## src/rtl/timer_pkg.sv

```systemverilog
// +--------------------------------------------------------------------------+
// | timer_pkg: shared states, BCD constants and digit type for the timer.     |
// | Revision: 1.0                                                             |
// +--------------------------------------------------------------------------+
`default_nettype none

package timer_pkg;

  typedef enum logic [1:0] {
    ST_IDLE  = 2'd0,
    ST_RUN   = 2'd1,
    ST_PAUSE = 2'd2,
    ST_DONE  = 2'd3
  } state_t;

  typedef logic [3:0] bcd_t;

  localparam bcd_t BCD_MAX      = 4'd9;
  localparam bcd_t SEC_TENS_MAX = 4'd5;

endpackage

`default_nettype wire

```

## src/rtl/bcd_digit_dec.sv

```systemverilog
// +--------------------------------------------------------------------------+
// | bcd_digit_dec: combinational single-digit decrementer with borrow chain.  |
// | Revision: 1.0                                                             |
// +--------------------------------------------------------------------------+
`default_nettype none

module bcd_digit_dec
  import timer_pkg::*;
(
  input  bcd_t digit,
  input  logic borrow_in,
  input  bcd_t wrap,
  output bcd_t next_digit,
  output logic borrow_out
);

  always_comb begin
    next_digit = digit;
    borrow_out = 1'b0;
    if (borrow_in) begin
      if (digit == 4'd0) begin
        next_digit = wrap;
        borrow_out = 1'b1;
      end else begin
        next_digit = digit - 4'd1;
      end
    end
  end

endmodule

`default_nettype wire

```

## src/rtl/timer_digit_loader.sv

```systemverilog
// +--------------------------------------------------------------------------+
// | timer_digit_loader: keypad digit entry into MM:SS and 1 Hz countdown.     |
// | Option macro: TIMER_SEC_CLAMP_EN (clamp sec_tens to 5 on entry to RUN).  |
// | Revision: 1.0                                                             |
// +--------------------------------------------------------------------------+
`default_nettype none

module timer_digit_loader
  import timer_pkg::*;
(
  input  logic       clock,
  input  logic       reset,
  input  logic [3:0] dados,
  input  logic       loadn,
  input  logic       pgt_1Hz,
  input  logic       start,
  input  logic       pause,
  input  logic       clear,
  output logic [3:0] min_tens,
  output logic [3:0] min_ones,
  output logic [3:0] sec_tens,
  output logic [3:0] sec_ones,
  output logic       running,
  output logic       done
);

  state_t state, state_nxt;
  bcd_t   mt_q, mo_q, st_q, so_q;
  bcd_t   mt_n, mo_n, st_n, so_n;
  bcd_t   mt_dec, mo_dec, st_dec, so_dec;
  logic   b_so, b_st, b_mo, b_mt;
  logic   loadn_d, running_q, done_q;
  logic   accept, nonzero, dec_zero;

  function automatic bcd_t run_sec_tens(input bcd_t v);
`ifdef TIMER_SEC_CLAMP_EN
    return (v > SEC_TENS_MAX) ? SEC_TENS_MAX : v;
`else
    return v;
`endif
  endfunction

  bcd_digit_dec u_dec_so (.digit(so_q), .borrow_in(1'b1), .wrap(BCD_MAX),
                          .next_digit(so_dec), .borrow_out(b_so));
  bcd_digit_dec u_dec_st (.digit(st_q), .borrow_in(b_so), .wrap(SEC_TENS_MAX),
                          .next_digit(st_dec), .borrow_out(b_st));
  bcd_digit_dec u_dec_mo (.digit(mo_q), .borrow_in(b_st), .wrap(BCD_MAX),
                          .next_digit(mo_dec), .borrow_out(b_mo));
  bcd_digit_dec u_dec_mt (.digit(mt_q), .borrow_in(b_mo), .wrap(BCD_MAX),
                          .next_digit(mt_dec), .borrow_out(b_mt));

  always_comb begin
    state_nxt = state;
    mt_n      = mt_q;
    mo_n      = mo_q;
    st_n      = st_q;
    so_n      = so_q;
    accept    = !loadn && loadn_d && (dados <= BCD_MAX);
    nonzero   = |{mt_q, mo_q, st_q, so_q};
    // A borrow out of the top digit would mean underflow; treat it as expiry.
    dec_zero  = ({mt_dec, mo_dec, st_dec, so_dec} == 16'h0000) || b_mt;

    if (clear) begin
      {mt_n, mo_n, st_n, so_n} = 16'h0000;
      state_nxt = ST_IDLE;
    end else begin
      unique case (state)
        ST_IDLE: begin
          if (accept) begin
            {mt_n, mo_n, st_n, so_n} = {mo_q, st_q, so_q, dados};
          end else if (start && nonzero) begin
            st_n      = run_sec_tens(st_q);
            state_nxt = ST_RUN;
          end
        end
        ST_RUN: begin
          if (pgt_1Hz) begin
            if (dec_zero) begin
              {mt_n, mo_n, st_n, so_n} = 16'h0000;
              state_nxt = ST_DONE;
            end else begin
              {mt_n, mo_n, st_n, so_n} = {mt_dec, mo_dec, st_dec, so_dec};
              if (pause) state_nxt = ST_PAUSE;
            end
          end else if (pause) begin
            state_nxt = ST_PAUSE;
          end
        end
        ST_PAUSE: begin
          if (start) begin
            st_n      = run_sec_tens(st_q);
            state_nxt = ST_RUN;
          end
        end
        ST_DONE: begin
          if (accept) begin
            {mt_n, mo_n, st_n, so_n} = {12'h000, dados};
            state_nxt = ST_IDLE;
          end
        end
        default: state_nxt = ST_IDLE;
      endcase
    end
  end

  always_ff @(posedge clock) begin
    if (reset) begin
      state     <= ST_IDLE;
      mt_q      <= 4'd0;
      mo_q      <= 4'd0;
      st_q      <= 4'd0;
      so_q      <= 4'd0;
      loadn_d   <= 1'b1;
      running_q <= 1'b0;
      done_q    <= 1'b0;
    end else begin
      state     <= state_nxt;
      mt_q      <= mt_n;
      mo_q      <= mo_n;
      st_q      <= st_n;
      so_q      <= so_n;
      loadn_d   <= loadn;
      running_q <= (state_nxt == ST_RUN);
      done_q    <= (state_nxt == ST_DONE);
    end
  end

  assign min_tens = mt_q;
  assign min_ones = mo_q;
  assign sec_tens = st_q;
  assign sec_ones = so_q;
  assign running  = running_q;
  assign done     = done_q;

endmodule

`default_nettype wire
```

## config.mk

```make
export PLATFORM = ihp-sg13g2
export DESIGN_NAME = timer_digit_loader
export DESIGN_NICKNAME = d
export VERILOG_FILES = /design/src/rtl/timer_pkg.sv /design/src/rtl/bcd_digit_dec.sv /design/src/rtl/timer_digit_loader.sv
export SDC_FILE = /design/constraint.sdc
export NUM_CORES = 1
export LEC_CHECK = 0
export BUFFER_PORTS_ARGS = -buffer_cell sg13g2_buf_4
export CAP_MARGIN = 20
export CORE_MARGIN = 22
export CORE_UTILIZATION = 57
export CTS_CLUSTER_DIAMETER = 40
export CTS_CLUSTER_SIZE = 4
export DETAILED_ROUTE_END_ITERATION = 8
export PLACE_DENSITY = 0.84
export RECOVER_POWER = 50
export SLEW_MARGIN = 20
export SYNTH_ARGS = -nofsm -noshare
export SYNTH_HDL_FRONTEND = slang
export SYNTH_SLANG_ARGS = --single-unit
```

## constraint.sdc

```tcl
create_clock -name clock -period 2.52 [get_ports clock]
set_input_delay 0.378 -clock clock [delete_from_list [all_inputs] [get_ports clock]]
set_output_delay 0.378 -clock clock [all_outputs]
set_load 0.05 [all_outputs]
```

==> summary.md <==
| Metric | Value |
|---|---|
| CTS max path bufs | 2 |
| Synth warn | 1 |
| Hold Path Class | reg2reg |
| Initial antenna violation count | 0 |
| Netlist Area Pre-Place | 2540 um2 |
| Clk sink count | 21 |
| Static leakage | 83.0 nW |
| Tap Cells | 0 |
| Internal power | 0.000541 W |
| Post-CTS setup buffer count | 0 |
| Antenna cell count | 0 |
| Share of layout cells above drive strength 1 | 0.0700 |
| Worst R2R Path Depth | 8 |
| Setup TNS Final | 0 ns |
| Filler Cell Count | 249 |
| Footprint of the multi-input gates | 1430 um2 |
| Detail-routed via count per cell | 6.30 |
| Initial core utilization | 0.596 |
| Vias in the first global route | 1,481 |
| Clk slew on worst S/H paths | 0.07 ns |
| Avg Cell Area, Syn | 13.8 um2 |
| Setup Viol. Count Final | 0 |
| Crit end category | flip-flop |
| WL Metal3 | 2480 um |
| DR DRC count | 0 |
| Worst path required time | 2.60 ns |
| 1st-iter DRT viols | 154 |
| Synthesized instance count | 184 |
| CTS tree | done |
| Placer congestion estimate | 0.502 |
| Maxcap violations | 0 |
| Pwr dens | 231 nW/um2 |
| Outcome | complete, no violations |
| Number of buffers created by CTS | 5 |
| Via count | 1,530 |
| Critical setup path kind | in2reg |
| DPL Wire Length | 4740 um |
| DR pass1 iterations | 4 |
| Wire length on Metal4 | 519 um |
| Sequential fraction of the synthesis area | 0.406 |
| Least-Margin Pin Slew | 0.375 ns |
| Sequential Power Share | 0.661 |
| Layout area overhead | 19.7% |
| Post-CTS Resized | 0 |
| Worst rel slew slack | 0.851 |
| Register Area | 1030 um2 |
| Fmax | 585 MHz |
| Wire per inst | 24.7 um |
| Post-route ant nets | 0 |
| RSZ-0062 raised after global routing | no |
| Max-fanout violation count | 0 |
| Hold Vio Cnt, Final | 0 |
| Hold-fix buffers, CTS | 0 |
| Final #Nets | 253 |
| Row Count | 17 |
| Final period utilization | 0.678 |
| #FFs+latches synth | 21 |
| Part of the power in combinational logic | 0.172 |
| Die ar. | 12,300 um2 |
| Critical Path Fanout Max | 8 |
| Min Tclk post-route | 1.71 ns |
| CTS root buf | buf_2 |
| Final worst clock skew | 0.0109 ns |
| Total grt overflow | 0 |
| Total GRT Usage | 0.0714 |
| PortBufs | 28 |
| Slew Limit Fails | 0 |
| Util after Layout | 0.714 |
| Netlist cell types | 26 |
| Max VDD drop | 1530 uV |
| Placeable Area | 4260 um2 |
| Die Width | 111 um |
| Crit start category | input port |
| Clock power share | 0.168 |
| H-tree level count | 2 |
| Die Y | 111 um |
| Switching pwr | 0.000161 W |
| Sw Ratio | 0.230 |
| I/O pins | 29 |
| WL Metal2 | 3000 um |
| Final wirelength | 6000 um |
| Largest net degree at the start of global routing | 9 |
| Insertion delay of the later-clocked pin in the worst-skew pair | 0.20 ns |
| First-pass GRT wire length | 9620 um |
| Hold Crit Depth | 2 |
| Data arrival, critical path | 1.79 ns |
[final cells by class]
type,instances,area share
clock buffer,5,0.0149
clock inverter,3,0.00538
inverter,5,0.00896
multi-input combinational,151,0.470
sequential,21,0.339
tie,21,0.0502
timing repair buffer,37,0.112
[state kept, by name, summed over array words and instances, names as in the netlist]
| signal | cells |
|---|---|
| min_ones | 4 |
| sec_tens | 4 |
| loadn_d | 1 |
| min_tens | 4 |
| sec_ones | 4 |
| done | 1 |
| state | 2 |
| running | 1 |
[cell usage after synthesis]
cell | count | share of area
mux2_1 | 2 | 0.014
nand2b_1 | 2 | 0.0072
buf_2 | 2 | 0.0072
nor4_2 | 2 | 0.017
nor3_1 | 8 | 0.029
or2_1 | 3 | 0.011
dfrbpq_1 | 21 | 0.41
and3_1 | 3 | 0.015
a221oi_1 | 1 | 0.0057
tiehi | 1 | 0.0029
nand2_1 | 22 | 0.063
a22oi_1 | 11 | 0.047
nor2b_1 | 5 | 0.018
nor4_1 | 1 | 0.0043
nor2_1 | 18 | 0.052
nand3b_1 | 4 | 0.020
nand4_1 | 3 | 0.013
and2_1 | 9 | 0.032
o21ai_1 | 24 | 0.086
a21o_1 | 5 | 0.025
a21oi_1 | 16 | 0.057
or4_1 | 1 | 0.0057
inv_1 | 5 | 0.011
nand3_1 | 10 | 0.036
nor2b_2 | 1 | 0.0050
buf_1 | 4 | 0.011
[critical path, stage by stage]
cell           delay [ns]
dlygate4sd2_1        0.20
nor2b_1              0.14
nand3_1              0.21
a22oi_1              0.24
buf_1                0.22
buf_1                0.17
nand2_1              0.07
a22oi_1              0.11
nor2_1               0.05
[power groups by stage]
| stage | Clock (W) | Combinational (W) | Sequential, W |
|---|---|---|---|
| after floorplan | 0 | 0.0000726 | 0.000481 |
| after global placement | 0 | 0.000119 | 0.000472 |
| after detailed placement | 0 | 0.000122 | 0.000473 |
| after CTS | 0.000121 | 0.000123 | 0.000464 |
| after global routing | 0.000135 | 0.000132 | 0.000463 |
| final | 0.000118 | 0.000120 | 0.000464 |
[through the flow]
step                std cells  power (W)  hold WS, ns  setup WS [ns]  area (um2)
global placement          235   0.000591        0.316          0.852        3110
floorplan                 204   0.000553        0.403           1.19        2680
finish                    243   0.000702        0.338          0.811        3040
global route              243   0.000730        0.338          0.693        3040
detailed placement        235   0.000595        0.326          0.721        3110
CTS                       243   0.000708        0.345          0.942        3170
[metal layers]
layer / track usage / share of wire
Metal4: 0.00237 / 0.086
Metal5: 0 / 0
Metal3: 0.105 / 0.41
Metal2: 0.189 / 0.50
[cells by family after synthesis]
logic type,count (synthesis),share of synthesized area
compound gates,57,0.221
buf+inv,11,0.0293
flops,21,0.406
mux,2,0.0143
other cells,1,0.00286
simple gates,92,0.327
[final timing paths]
path | startpoint | endpoint | slack [ns]
worst max-delay path | loadn | sec_tens[3] | 0.81
worst min register to register | min_tens[0] | min_tens[0] | 0.34
worst min-delay path | min_tens[0] | min_tens[0] | 0.34
worst max register to register | state[1] | sec_tens[3] | 0.92
[layout by cell type (no fill, tap or decap), drive strengths merged, types with 4 or more instances in the layout]
cell type  instances
a21o               5
a21oi             16
a22oi             11
and2               9
buf               41
dfrbpq            21
inv                8
nand2             22
nand3             10
nand3b             4
nor2              18
nor2b              6
nor3               8
o21ai             24
tiehi             21
Power figures use the tool's default switching activity.
